File: src/rtl/ps2_pkg.sv
// rtl/ps2_pkg.sv - shared types and constants for the PS/2 host transmitter
//
// Holds the transmit FSM state enum and the bit positions of the status word
// returned on DAT_O.

package ps2_pkg;

    typedef enum logic [2:0] {
        IDLE,
        INHIBIT,
        RTS,
        SHIFT,
        ACKW,
        IDLEWAIT
    } state_t;

    localparam int ST_BUSY    = 0;
    localparam int ST_DONE    = 1;
    localparam int ST_ACK     = 2;
    localparam int ST_ERR     = 3;
    localparam int ST_OVR     = 4;
    localparam int ST_CMD_LSB = 8;

endpackage

File: src/rtl/ps2_line_filter.sv
// rtl/ps2_line_filter.sv - synchroniser, glitch filter and fall-edge detector for one PS/2 line
//
// Ports:
//   clk   system clock
//   rst   synchronous active-high reset
//   raw   asynchronous pin level
//   filt  filtered level; follows the line only after FILTER_LEN equal samples
//   fall  one-cycle pulse when filt goes 1 -> 0

module ps2_line_filter #(
    parameter int FILTER_LEN = 8
) (
    input  logic clk,
    input  logic rst,
    input  logic raw,
    output logic filt,
    output logic fall
);

    localparam int CW = $clog2(FILTER_LEN + 1);
    localparam logic [CW-1:0] CNT_LAST = CW'(FILTER_LEN - 1);

    logic          sync_0;
    logic          sync_1;
    logic [CW-1:0] cnt;

    // Lines idle high, so the synchroniser and filter come out of reset high
    // to avoid a spurious falling edge.
    always_ff @(posedge clk) begin
        if (rst) begin
            sync_0 <= 1'b1;
            sync_1 <= 1'b1;
            filt   <= 1'b1;
            cnt    <= '0;
            fall   <= 1'b0;
        end else begin
            sync_0 <= raw;
            sync_1 <= sync_0;
            fall   <= 1'b0;
            if (sync_1 == filt) begin
                cnt <= '0;
            end else if (cnt == CNT_LAST) begin
                // FILTER_LEN consecutive differing samples: accept the new level.
                filt <= sync_1;
                fall <= filt;
                cnt  <= '0;
            end else begin
                cnt <= cnt + 1'b1;
            end
        end
    end

endmodule

File: src/rtl/ps2_host_tx.sv
// rtl/ps2_host_tx.sv - bus slave that sends one command byte host-to-device over PS/2
//
// Ports:
//   clk, rst           system clock, synchronous active-high reset
//   STB, WE, DAT_I     bus strobe, write enable, write data ([7:0] = command)
//   ACK, DAT_O         bus acknowledge, registered status word
//   ps2c_in, ps2d_in   raw PS/2 clock / data pin levels
//   ps2c_oe, ps2d_oe   1 = pull the corresponding line low
//   busy               transfer in progress

module ps2_host_tx #(
    parameter int INHIBIT_CYCLES = 12000,
    parameter int TIMEOUT_CYCLES = 2000000,
    parameter int FILTER_LEN     = 8
) (
    input  logic        clk,
    input  logic        rst,
    input  logic        STB,
    input  logic        WE,
    input  logic [31:0] DAT_I,
    output logic        ACK,
    output logic [31:0] DAT_O,
    input  logic        ps2c_in,
    input  logic        ps2d_in,
    output logic        ps2c_oe,
    output logic        ps2d_oe,
    output logic        busy
);

    import ps2_pkg::*;

    localparam logic [31:0] INH_LAST = 32'(INHIBIT_CYCLES - 1);
    localparam logic [31:0] TO_LAST  = 32'(TIMEOUT_CYCLES - 1);

    state_t      state;
    logic        stb_d;
    logic        wr_edge;
    logic [7:0]  cmd;
    logic        parity;
    logic        done;
    logic        ack_ok;
    logic        err;
    logic        overrun;
    logic [31:0] inh_cnt;
    logic [31:0] to_cnt;
    logic [3:0]  bit_n;
    logic        c_filt;
    logic        c_fall;
    logic        d_filt;
    logic        d_fall_unused;
    logic        active;
    logic        to_hit;
    logic [31:0] status;
    logic        dat_unused;

    assign dat_unused = &{1'b0, DAT_I[31:8]};

    ps2_line_filter #(.FILTER_LEN(FILTER_LEN)) u_filt_c (
        .clk  (clk),
        .rst  (rst),
        .raw  (ps2c_in),
        .filt (c_filt),
        .fall (c_fall)
    );

    ps2_line_filter #(.FILTER_LEN(FILTER_LEN)) u_filt_d (
        .clk  (clk),
        .rst  (rst),
        .raw  (ps2d_in),
        .filt (d_filt),
        .fall (d_fall_unused)
    );

    // Only the rising edge of STB starts a transaction, so a held strobe
    // cannot launch a second transfer.
    assign wr_edge = STB & ~stb_d & WE;

    // States in which the device owns the clock and may stall forever.
    assign active = (state == RTS) || (state == SHIFT) ||
                    (state == ACKW) || (state == IDLEWAIT);
    assign to_hit = active && !c_fall && (to_cnt == TO_LAST);

    always_comb begin
        status                       = '0;
        status[ST_BUSY]              = busy;
        status[ST_DONE]              = done;
        status[ST_ACK]               = ack_ok;
        status[ST_ERR]               = err;
        status[ST_OVR]               = overrun;
        status[ST_CMD_LSB +: 8]      = cmd;
    end

    always_ff @(posedge clk) begin
        if (rst) begin
            state   <= IDLE;
            stb_d   <= 1'b0;
            ACK     <= 1'b0;
            DAT_O   <= '0;
            ps2c_oe <= 1'b0;
            ps2d_oe <= 1'b0;
            busy    <= 1'b0;
            cmd     <= '0;
            parity  <= 1'b0;
            done    <= 1'b0;
            ack_ok  <= 1'b0;
            err     <= 1'b0;
            overrun <= 1'b0;
            inh_cnt <= '0;
            to_cnt  <= '0;
            bit_n   <= '0;
        end else begin
            stb_d <= STB;
            ACK   <= STB;
            DAT_O <= status;

            if (active) begin
                to_cnt <= c_fall ? '0 : to_cnt + 32'd1;
            end

            // A write while a transfer is in flight (including the cycle that
            // completes it) is dropped and only flagged.
            if (wr_edge && state != IDLE) begin
                overrun <= 1'b1;
            end

            case (state)
                IDLE: begin
                    if (wr_edge) begin
                        cmd     <= DAT_I[7:0];
                        parity  <= ~^DAT_I[7:0];
                        done    <= 1'b0;
                        ack_ok  <= 1'b0;
                        err     <= 1'b0;
                        overrun <= 1'b0;
                        inh_cnt <= '0;
                        ps2c_oe <= 1'b1;
                        busy    <= 1'b1;
                        state   <= INHIBIT;
                    end
                end
                INHIBIT: begin
                    if (inh_cnt == INH_LAST) begin
                        // Release clock and assert the start bit together.
                        ps2c_oe <= 1'b0;
                        ps2d_oe <= 1'b1;
                        to_cnt  <= '0;
                        bit_n   <= '0;
                        state   <= RTS;
                    end else begin
                        inh_cnt <= inh_cnt + 32'd1;
                    end
                end
                RTS: begin
                    if (c_fall) begin
                        ps2d_oe <= ~cmd[0];
                        bit_n   <= 4'd1;
                        state   <= SHIFT;
                    end
                end
                SHIFT: begin
                    // bit_n counts device clock falls seen so far; this fall is bit_n+1.
                    if (c_fall) begin
                        bit_n <= bit_n + 4'd1;
                        if (bit_n < 4'd8) begin
                            ps2d_oe <= ~cmd[bit_n[2:0]];
                        end else if (bit_n == 4'd8) begin
                            ps2d_oe <= ~parity;
                        end else begin
                            ps2d_oe <= 1'b0;
                            state   <= ACKW;
                        end
                    end
                end
                ACKW: begin
                    if (c_fall) begin
                        ack_ok <= ~d_filt;
                        state  <= IDLEWAIT;
                    end
                end
                IDLEWAIT: begin
                    if (c_filt && d_filt) begin
                        done  <= 1'b1;
                        busy  <= 1'b0;
                        state <= IDLE;
                    end
                end
                default: state <= IDLE;
            endcase

            if (to_hit) begin
                err     <= 1'b1;
                done    <= 1'b1;
                ps2c_oe <= 1'b0;
                ps2d_oe <= 1'b0;
                busy    <= 1'b0;
                state   <= IDLE;
            end
        end
    end

endmodule

File: config.mk
export PLATFORM = asap7
export DESIGN_NAME = ps2_host_tx
export DESIGN_NICKNAME = d
export VERILOG_FILES = /design/src/rtl/ps2_pkg.sv /design/src/rtl/ps2_line_filter.sv /design/src/rtl/ps2_host_tx.sv
export SDC_FILE = /design/constraint.sdc
export NUM_CORES = 1
export LEC_CHECK = 0
export BUFFER_PORTS_ARGS = -buffer_cell BUFx3_ASAP7_75t_R
export CAP_MARGIN = 20
export CORE_MARGIN = 1.2
export CORE_UTILIZATION = 53
export CORNER = BC
export DETAILED_ROUTE_END_ITERATION = 8
export PLACE_DENSITY = 0.76
export SLEW_MARGIN = 5
export SYNTH_ARGS = -nofsm -noshare
export SYNTH_HDL_FRONTEND = slang
export SYNTH_SLANG_ARGS = --single-unit
export TNS_END_PERCENT = 30
File: constraint.sdc
# times in ps, capacitances in fF
create_clock -name clk -period 300 [get_ports clk]
set_clock_uncertainty 20 [all_clocks]
set_input_delay 60 -clock clk [delete_from_list [all_inputs] [get_ports clk]]
set_output_delay 60 -clock clk [all_outputs]
set_load 1 [all_outputs]
==> flow_metrics.env, run 1 <==
export IMPL_outcome="complete, no violations"
export IMPL_synthXorXnorAreaFrac_pct=6.29
export IMPL_cts_resized=0
export IMPL_synth_comb_area_leader="simple AND/OR/NAND/NOR gates"
export IMPL_async_flop_share_pct=0
export IMPL_regToRegStartpoint="to_cnt[4]"
export IMPL_hold_path_end="u_filt_d.sync_0"
export IMPL_numCtsBuffers=17
export IMPL_yosysTopAreaCellShare_pct=42.8
export IMPL_post_synth_fa_ha_maj_area_fraction_pct=0
export IMPL_gp_congestion=0.540
export IMPL_num_vias=5288
export IMPL_seq_area_um2=33.8
export IMPL_netlist_area_um2=79.0
export IMPL_synth_top_cells_by_count="DFFHQNx1 (116), INVx1 (61), AND3x1 (49)"
export IMPL_m2_usage_pct=17.0
export IMPL_synth_area_per_cell_um2=0.130
export IMPL_ir_worst_vdd_uv=5380
export IMPL_port_buffers=30
export IMPL_synth_compound_area_share_pct=13.4
export IMPL_synth_ff_type="DFFHQNx1"
export IMPL_die_x_um=14.6
export IMPL_critical_path_class="register to register"
export IMPL_timing_final_crit_share_pct=96.0
export IMPL_clk_pin_slew_ps=10
export IMPL_hpwl_um=920
export IMPL_cts_setup_buffers=0
export IMPL_grt_pass1_wl_mm=2.19
export IMPL_final_layout_size_suffix_gt1_share_pct=32.5
export IMPL_clock_sinks=116
export IMPL_totalWireLength_mm=1.30
export IMPL_holdBufCountCts=10
export IMPL_min_path_type="primary input to register"
export IMPL_globalRoute_busiestLayer="M2"
export IMPL_final_hold_violation_count=0
export IMPL_track_usage_pct=7.75
export IMPL_firstDrtPassIters=4
export IMPL_maxCapViolations=0
export IMPL_timing_hold_ws_ps=3.68
export IMPL_multi_input_area_um2=39.2
export IMPL_use_m4_pct=3.13
export IMPL_n_fill_cell=703
export IMPL_setup_worst_path_start_class="register"
export IMPL_viasPerCell=6.91
export IMPL_fmax_ghz=3.47
export IMPL_detail_route_iter0_violations=131
export IMPL_initial_utilization_pct=54.7
export IMPL_place_ws_ps=10.6
export IMPL_drc=0
export IMPL_worstMarginPinSlew_ps=72.7
export IMPL_rsz0062_at_grt="no"
export IMPL_synth_seq_cells=116
export IMPL_grt_max_degree=29
export IMPL_antenna_cells=0
export IMPL_r2r_cells=7
export IMPL_grt_use_m3_pct=15.4
export IMPL_worst_ep_arrival_time_ps=319
export IMPL_slew_headroom_pct=77.3
export IMPL_design_core_area_um2=144
export IMPL_ff2ff_setup_slack_ps=12
export IMPL_syn_inst=606
export IMPL_core_rowCount=44
export IMPL_ys_seq_area_share_pct=42.8
export IMPL_fp_dieH_um=14.6
export IMPL_worst_slack_ps=12.1
export IMPL_htree_levels=4
export IMPL_maxSlewViolCount=0
export IMPL_holdPathStages=3
export IMPL_finalSetupViolCount=0
export IMPL_cts_tree="done"
export IMPL_postLayoutCoreUtil_pct=62.1
export IMPL_synth_warning_count=1
export IMPL_post_route_min_period_ps=288
export IMPL_yosys_area_share_simple_pct=30.0
export IMPL_overflow=0
export IMPL_yosysMostFrequentCell="DFFHQNx1"
export IMPL_worstHoldStart="ps2d_in"
export IMPL_area_growth_pct=13.5
export IMPL_cts_root_buf="BUFx4"
export IMPL_clock_latency_ps=62
export IMPL_synth_cell_types=33
export IMPL_r2r_end="to_cnt[28]"
export IMPL_crit_path_end_kind="register"
export IMPL_power_density_mw_per_mm2=15500
export IMPL_ios=74
export IMPL_wl_per_cell_um=1.70
export IMPL_yosys_top_cells_area="DFFHQNx1 (43%), AND3x1 (5.4%), OR3x1 (4.5%)"
export IMPL_crit_fanout=7
export IMPL_ant_nets=0
export IMPL_ctsLongestPathBuffers=2
export IMPL_synth_largest_area_cell="DFFHQNx1"
export IMPL_nNetsFinal=702
export IMPL_p_leak_nw=59.2
export IMPL_die_area_um2=213
export IMPL_first_global_vias=5041
export IMPL_crit_required_ps=331
cell usage in the layout (no fill, tap or decap), types with 12 or more instances in the layout:
cell type and instances:
OR2x2 20, OA211x2 21, XOR2x2 20, BUFx3 53, BUFx2 14, OA21x2 12
OAI21x1 22, OR4x1 15, NAND2x1 37, NOR2x1 29, AND4x1 16, AND2x2 31
AND3x1 49, BUFx10 16, TIELOx1 19, DFFHQNx1 116, AO21x1 26, INVx1 61
OR3x1 41
worst max path at each step:
stage,startpoint,endpoint,slack (ps),cells after the start
finish,to_cnt[4],to_cnt[28],12,7
global placement,to_cnt[4],to_cnt[27],12,7
floorplan,to_cnt[0],to_cnt[27],-13,9
detailed placement,to_cnt[4],to_cnt[28],11,7
global route,to_cnt[4],to_cnt[28],7,7
CTS,to_cnt[4],to_cnt[28],12,7
cells by family after synthesis:
logic type | count (synthesis)
flops | 116
other cells | 1
simple gates | 258
compound gates | 97
xor+xnor | 31
buf+inv | 103
worst max-delay path, cell delays in order (launching register included):
cell,delay [ps]
DFFHQNx1,44
OR3x1,26
OR4x2,33
OR5x2,48
OR3x2,37
OR5x1,31
XOR2x2,26
AND2x4,13
per-layer routing:
| metal | share of wire [%] | wire [um] |
|---|---|---|
| M7 | 0 | 0 |
| M6 | 0 | 0 |
| M5 | 2.9 | 38 |
| M4 | 7.8 | 101 |
| M3 | 49 | 638 |
| M2 | 40 | 523 |
report_power, final:
group	total [W]	internal, W	switching, W	leakage (nW)
clock	0.000683	0.000448	0.000236	4.62
sequential	0.000607	0.000600	0.00000754	18.9
combinational	0.0000954	0.0000456	0.0000497	35.7
total	0.00139	0.00109	0.000293	59.2
flip-flops by register name, indices dropped and copies added, names as in the netlist, 3 cells and up:
signal        cells
inh_cnt          32
to_cnt           32
DAT_O            13
cmd               8
bit_n             4
u_filt_c.cnt      4
u_filt_d.cnt      4
state             3
per-stage QoR:
step	TNS (ps)	std cells	cell area [um2]	total power, W
after floorplan	-47.9	624	79.8	0.000702
after global placement	0	723	83.8	0.000716
after detailed placement	0	723	83.8	0.000716
after CTS	0	765	89.7	0.00139
after global routing	0	765	89.7	0.00141
final	0	765	89.7	0.00139
area by class of cell:
cell class	instances	share of cell area, %
multi-input cells	386	43.8
flip-flops and latches	116	37.7
repair buffers	63	5.98
clock buffers	32	5.77
inverters	61	2.98
well taps	88	2.86
tie cells	19	0.927
No activity file was read; power rests on OpenSTA's default activity.
==> inputs of run 2 (changes only) <==
Settings changed: ABC_AREA from default to 1, CORE_UTILIZATION 53 to 55, PLACE_DENSITY 0.76 to 0.77.
==> run 2 against run 1 <==
Compared with the run above:
- critical path depth up 2
- sequential share of layout area down 10 points
- first-iteration DRC count up 3.1%
- count of clock-buffer cells in the layout down 13
- via count up 39%
- worst hold slack worse by 0.10 ps
- maximum frequency up 3.0%
- total power up 30%
- clock power up 3.7%
- worst setup slack better by 8.5 ps
- flip-flop and latch count unchanged
==> flow_metrics.env, run 2 <==
export IMPL_initial_utilization_pct=56.4
export IMPL_netlist_area_um2=113
export IMPL_worst_slack_ps=20.6
export IMPL_seq_area_um2=33.8
export IMPL_regToRegStartpoint="inh_cnt[0]"
export IMPL_synth_top_cells_by_count="NAND2x1 (164), NOR2x1 (144), INVx1 (120)"
export IMPL_design_core_area_um2=200
export IMPL_drc=0
export IMPL_intPower_w=0.00119
export IMPL_rsz0062_at_grt="no"
export IMPL_yosysTopAreaCellShare_pct=30.0
export IMPL_ff2ff_setup_slack_ps=21
export IMPL_core_rowCount=52
export IMPL_num_vias=7333
export IMPL_hpwl_mm=1.45
export IMPL_track_usage_pct=8.63
export IMPL_crit_fanout=22
export IMPL_htree_levels=4
export IMPL_wl_per_cell_um=1.73
export IMPL_clock_latency_ps=62
export IMPL_dr_wl_m4_um=109
export IMPL_synth_comb_area_leader="simple AND/OR/NAND/NOR gates"
export IMPL_cts_tree="done"
export IMPL_crit_top_cell="NOR2x2"
export IMPL_totalWireLength_mm=1.92
export IMPL_maxSlewViolCount=0
export IMPL_p_leak_nw=73.5
export IMPL_overflow=0
export IMPL_synth_seq_cells=116
export IMPL_firstDrtPassIters=4
export IMPL_wl_m2_um=798
export IMPL_gp_congestion=0.569
export IMPL_worstMarginPinSlew_ps=86.8
export IMPL_seq_power_share_pct=37.2
export IMPL_ant_nets=0
export IMPL_async_flop_share_pct=0
export IMPL_post_synth_fa_ha_maj_area_fraction_pct=0
export IMPL_path_cells="NOR2x2 -> NAND2x2 -> NOR2x2 -> NAND2x2 -> NOR3x2 -> NOR2x2 -> OAI21x1 -> BUFx6f -> NOR2x2"
export IMPL_grt_max_degree=25
export IMPL_p_clk_share_pct=39.3
export IMPL_design_area_um2=124
export IMPL_ir_worst_vdd_uv=5780
export IMPL_timing_final_crit_share_pct=93.1
export IMPL_port_buffers=30
export IMPL_clock_sinks=116
export IMPL_synth_compound_area_share_pct=15.5
export IMPL_n_fill_cell=1018
export IMPL_outcome="complete, no violations"
export IMPL_syn_inst=949
export IMPL_final_layout_size_suffix_gt1_share_pct=21.8
export IMPL_crit_path_end_kind="register"
export IMPL_synth_ff_type="DFFHQNx1"
export IMPL_final_hold_violation_count=0
export IMPL_power_share_switching_pct=34.0
export IMPL_nNetsFinal=1033
export IMPL_mostFrequentLayoutCells="NAND2x1 (164), NOR2x1 (144), INVx1 (120)"
export IMPL_finalSetupViolCount=0
export IMPL_fp_dieH_um=16.7
export IMPL_die_x_um=16.7
export IMPL_ys_seq_area_share_pct=30.0
export IMPL_die_area_um2=280
export IMPL_synth_cell_types=37
export IMPL_synthXorXnorAreaFrac_pct=4.97
export IMPL_min_path_type="primary input to register"
export IMPL_antenna_cells=0
export IMPL_power_density_mw_per_mm2=14600
export IMPL_cpPeakStageDelay_ps=53
export IMPL_grt_pass1_wl_mm=3.19
export IMPL_place_ws_ps=28.0
export IMPL_synth_largest_area_cell="DFFHQNx1"
export IMPL_critical_path_class="register to register"
export IMPL_ctsLongestPathBuffers=2
export IMPL_clk_pin_slew_ps=13
export IMPL_first_global_vias=6848
export IMPL_crit_required_ps=329
export IMPL_multi_input_area_um2=68.7
export IMPL_yosysMostFrequentCell="NAND2x1"
export IMPL_final_common_cell="NAND2x1"
export IMPL_reg_top3="inh_cnt: 32 flops, to_cnt: 32 flops, DAT_O: 13 flops"
export IMPL_switching_power_w=0.000613
export IMPL_slew_headroom_pct=72.9
export IMPL_yosys_top_cells_area="DFFHQNx1 (30%), NAND2x1 (13%), NOR2x1 (11%)"
export IMPL_worstHoldStart="DAT_I[2]"
export IMPL_routed_wl_m3_um=962
export IMPL_area_growth_pct=9.60
export IMPL_timing_hold_ws_ps=3.57
export IMPL_numCtsBuffers=17
export IMPL_p_comb_share_pct=23.5
export IMPL_synth_area_per_cell_um2=0.119
export IMPL_cpMaxStageDelayCell="DFFHQNx1"
export IMPL_cts_resized=0
export IMPL_detail_route_iter0_violations=135
export IMPL_tns_ps=0
export IMPL_post_route_min_period_ps=279
export IMPL_postPlaceCellArea_um2=116
export IMPL_ios=74
export IMPL_synth_warning_count=1
export IMPL_worst_ep_arrival_time_ps=309
export IMPL_viasPerCell=6.59
export IMPL_maxCapViolations=0
export IMPL_fmax_ghz=3.58
export IMPL_setup_worst_path_start_class="register"
export IMPL_cts_root_buf="BUFx4"
export IMPL_yosys_area_share_simple_pct=40.4
export IMPL_crit_start="inh_cnt[0]"
run 2: cell types whose count changed after synthesis, moves of 41 or more:
cell     delta
NOR2x1    +115
AOI21x1    +52
NAND2x1   +127
OR3x1      -41
INVx1      +59
run 2: timing repair:
item	CTS	global route
hold endpoints to repair	16	1
hold buffers	13	1
setup buffers	0	0
run 2: cell type report:
cell class / count / share of cell area, %
Tie cell: 19 / 0.672
Tap cell: 104 / 2.45
Timing Repair Buffer: 63 / 4.38
Inverter: 123 / 4.46
Clock inverter: 13 / 1.94
Clock buffer: 19 / 3.17
Multi-Input combinational cell: 655 / 55.6
Sequential cell: 116 / 27.3
run 2: cell families after synthesis:
| logic type | Yosys count |
|---|---|
| and+or+nand+nor | 462 |
| buffers and inverters | 177 |
| AOI/OAI and AO/OA | 158 |
| DFF | 116 |
| xor gates and xnor gates | 35 |
| other | 1 |
run 2: stage by stage:
step | utilization, % | cells | total power (W)
finish | 61.8 | 1112 | 0.00180
global placement | 58.1 | 1066 | 0.00110
global route | 61.8 | 1112 | 0.00185
CTS | 61.8 | 1111 | 0.00181
detailed placement | 58.1 | 1066 | 0.00111
floorplan | - | 967 | 0.00105
run 2: metal layers:
metal / vias to the layer above / GRT usage, % / share of wire [%]
M6: 0 / 0 / 0
M7: - / 0 / 0
M3: 282 / 17.3 / 50
M4: 55 / 2.23 / 5.7
M5: 0 / 2.21 / 2.5
M2: 3944 / 20.2 / 42
M1: 3052 / - / -
run 2: path summary, 6_finish.rpt:
kind | to | cells after the start
setup / recovery | to_cnt[20] | 9
hold / removal | cmd[2] | 4
setup reg to reg | to_cnt[20] | 9
hold reg to reg | u_filt_c.sync_1 | 1
run 2: power groups by stage:
stage / logic, W / clock network (W) / registers (W)
global placement: 0.000417 / 0 / 0.000687
floorplan: 0.000376 / 0 / 0.000678
CTS: 0.000424 / 0.000713 / 0.000669
finish: 0.000423 / 0.000708 / 0.000669
detailed placement: 0.000419 / 0 / 0.000687
global route: 0.000442 / 0.000734 / 0.000671
run 2: worst max-delay path: cells and delay by family (launching register included):
kind | cells | cell delay [ps]
AND/OR/NAND/NOR | 7 | 130
AO/OA/AOI/OAI | 1 | 14
flip-flops | 1 | 53
buffers and inverters | 1 | 30
==> inputs of run 3 (changes only) <==
Settings changed: CTS_CLUSTER_DIAMETER from default to 5, CTS_CLUSTER_SIZE from default to 25, REMOVE_ABC_BUFFERS from default to 1.
==> run 3 against run 2 <==
Compared with the run above:
- via count grew 0.15%
- critical path type unchanged
- worst hold slack lost 2.1 ps
- sequential share of layout area grew 0.20 points
- final cell count shrank 0.45%
==> flow_metrics.env, run 3 (same netlist as run 2, synthesis figures left out) <==
export IMPL_outcome="complete, no violations"
export IMPL_hpwl_mm=1.40
export IMPL_grt_max_degree=31
export IMPL_crit_fanout=22
export IMPL_final_hold_violation_count=0
export IMPL_holdPathStages=3
export IMPL_intPower_w=0.00128
export IMPL_final_layout_size_suffix_gt1_share_pct=21.4
export IMPL_track_usage_pct=8.51
export IMPL_fmax_ghz=3.63
export IMPL_viasPerCell=6.63
export IMPL_power_w=0.00184
export IMPL_p_comb_share_pct=22.6
export IMPL_worst_slack_ps=24.2
export IMPL_area_growth_pct=8.80
export IMPL_clock_sinks=116
export IMPL_maxCapViolations=0
export IMPL_dp_cells=1063
export IMPL_power_density_mw_per_mm2=15000
export IMPL_timing_final_crit_share_pct=91.9
export IMPL_ir_worst_vdd_uv=6320
export IMPL_numCtsBuffers=17
export IMPL_core_rowCount=52
export IMPL_port_buffers=30
export IMPL_drc=0
export IMPL_cts_root_buf="BUFx4"
export IMPL_place_ws_ps=28.6
export IMPL_rsz0062_at_grt="no"
export IMPL_detail_route_iter0_violations=111
export IMPL_seq_power_share_pct=36.4
export IMPL_design_area_um2=123
export IMPL_final_common_cell="NAND2x1"
export IMPL_totalWireLength_mm=1.90
export IMPL_ff2ff_setup_slack_ps=24
export IMPL_slew_headroom_pct=69.8
export IMPL_design_core_area_um2=200
export IMPL_crit_path_end_kind="register"
export IMPL_wl_per_cell_um=1.71
export IMPL_min_path_type="primary input to register"
export IMPL_post_route_min_period_ps=276
export IMPL_antenna_cells=0
export IMPL_r2r_end="to_cnt[21]"
export IMPL_initial_utilization_pct=56.4
export IMPL_cts_resized=0
export IMPL_reg_top3="inh_cnt: 32 flops, to_cnt: 32 flops, DAT_O: 13 flops"
export IMPL_worstMarginPinSlew_ps=96.6
export IMPL_ant_nets=0
export IMPL_worst_ep_arrival_time_ps=308
export IMPL_num_vias=7344
export IMPL_fin_cells=1107
export IMPL_regToRegStartpoint="inh_cnt[0]"
export IMPL_r2r_cells=9
export IMPL_die_area_um2=280
export IMPL_firstDrtPassIters=2
export IMPL_crit_start="inh_cnt[0]"
export IMPL_tns_ps=0
export IMPL_cts_tree="done"
export IMPL_nNetsFinal=1030
export IMPL_htree_levels=4
export IMPL_ios=74
export IMPL_clk_pin_slew_ps=11
export IMPL_mostFrequentLayoutCells="NAND2x1 (164), NOR2x1 (144), INVx1 (120)"
export IMPL_p_clk_share_pct=41.0
export IMPL_finalSetupViolCount=0
export IMPL_first_global_vias=6915
export IMPL_grt_pass1_wl_mm=3.16
export IMPL_clock_latency_ps=64
export IMPL_switching_power_w=0.000562
export IMPL_critical_path_class="register to register"
export IMPL_hold_path_end="stb_d"
export IMPL_maxSlewViolCount=0
export IMPL_die_x_um=16.7
export IMPL_setup_worst_path_start_class="register"
export IMPL_fp_dieH_um=16.7
export IMPL_p_leak_nw=73.7
export IMPL_overflow=0
export IMPL_worstHoldStart="STB"
export IMPL_gp_congestion=0.572
export IMPL_power_share_switching_pct=30.6
export IMPL_postPlaceCellArea_um2=116
export IMPL_ctsLongestPathBuffers=2
export IMPL_crit_required_ps=332
run 3: cell types whose count changed in the layout (fill, tap and decap cells not counted), moves of 2 or more:
cell / change
CKINVDCx5p33: -3
BUFx4f: +3
INVx3: -3
CKINVDCx6p67: -2
BUFx2: +2
BUFx3: -4
BUFx12: +2
run 3: cell type report:
cell class,count,area [um2]
fillers,1041,77.4
tie cells,19,0.831
well taps,104,3.03
clock inverters,3,0.306
repair buffers,60,5.22
inverters,123,5.51
flip-flops and latches,116,33.8
multi-input cells,655,68.7
clock buffers,27,5.32
run 3: stage by stage:
stage | utilization (%) | hold slack, ps
after floorplan | - | 10.4
after global placement | 58.0 | 10.6
after detailed placement | 58.0 | 10.8
after CTS | 61.3 | 1.05
after global routing | 61.3 | 0.517
final | 61.3 | 1.48
run 3: timing repair:
item                                   CTS  global route
hold buffers                            12             2
endpoints found under the hold margin   16             2
setup buffers                            0             0
run 3: how the worst max path moves through the flow:
stage / to / slack [ps] / depth (start not counted)
after CTS: to_cnt[21] / 27 / 9
after global placement: to_cnt[30] / 32 / 9
after detailed placement: to_cnt[22] / 29 / 9
final: to_cnt[21] / 24 / 9
after floorplan: inh_cnt[11] / -89 / 7
after global routing: to_cnt[21] / 17 / 9
run 3: per-layer routing:
layer,global-route usage [%],routed length [um],vias up,part of all wire (%)
M1,-,-,3044,-
M2,20.0,801,3957,42
M3,17.0,924,289,49
M4,2.20,123,54,6.5
M5,2.09,48,0,2.5
M6,0,0,0,0
M7,0,0,-,0
run 3: worst max-delay path, cell delays in order (launching register included):
cell	delay [ps]
DFFHQNx1	53
NOR2x2	26
NAND2x2	30
NOR2x2	15
NAND2x2	15
NOR3x2	14
NOR2x2	18
OAI21x1	14
BUFx6f	31
NOR2x1	13
run 3: power by group through the flow:
stage,clock network (W),logic [W],registers (W)
6_report,0.000755,0.000415,0.000669
5_1_grt,0.000780,0.000434,0.000671
4_1_cts,0.000760,0.000417,0.000669
3_5_place_dp,0,0.000412,0.000687
3_3_place_gp,0,0.000410,0.000687
2_1_floorplan,0,0.000324,0.000683
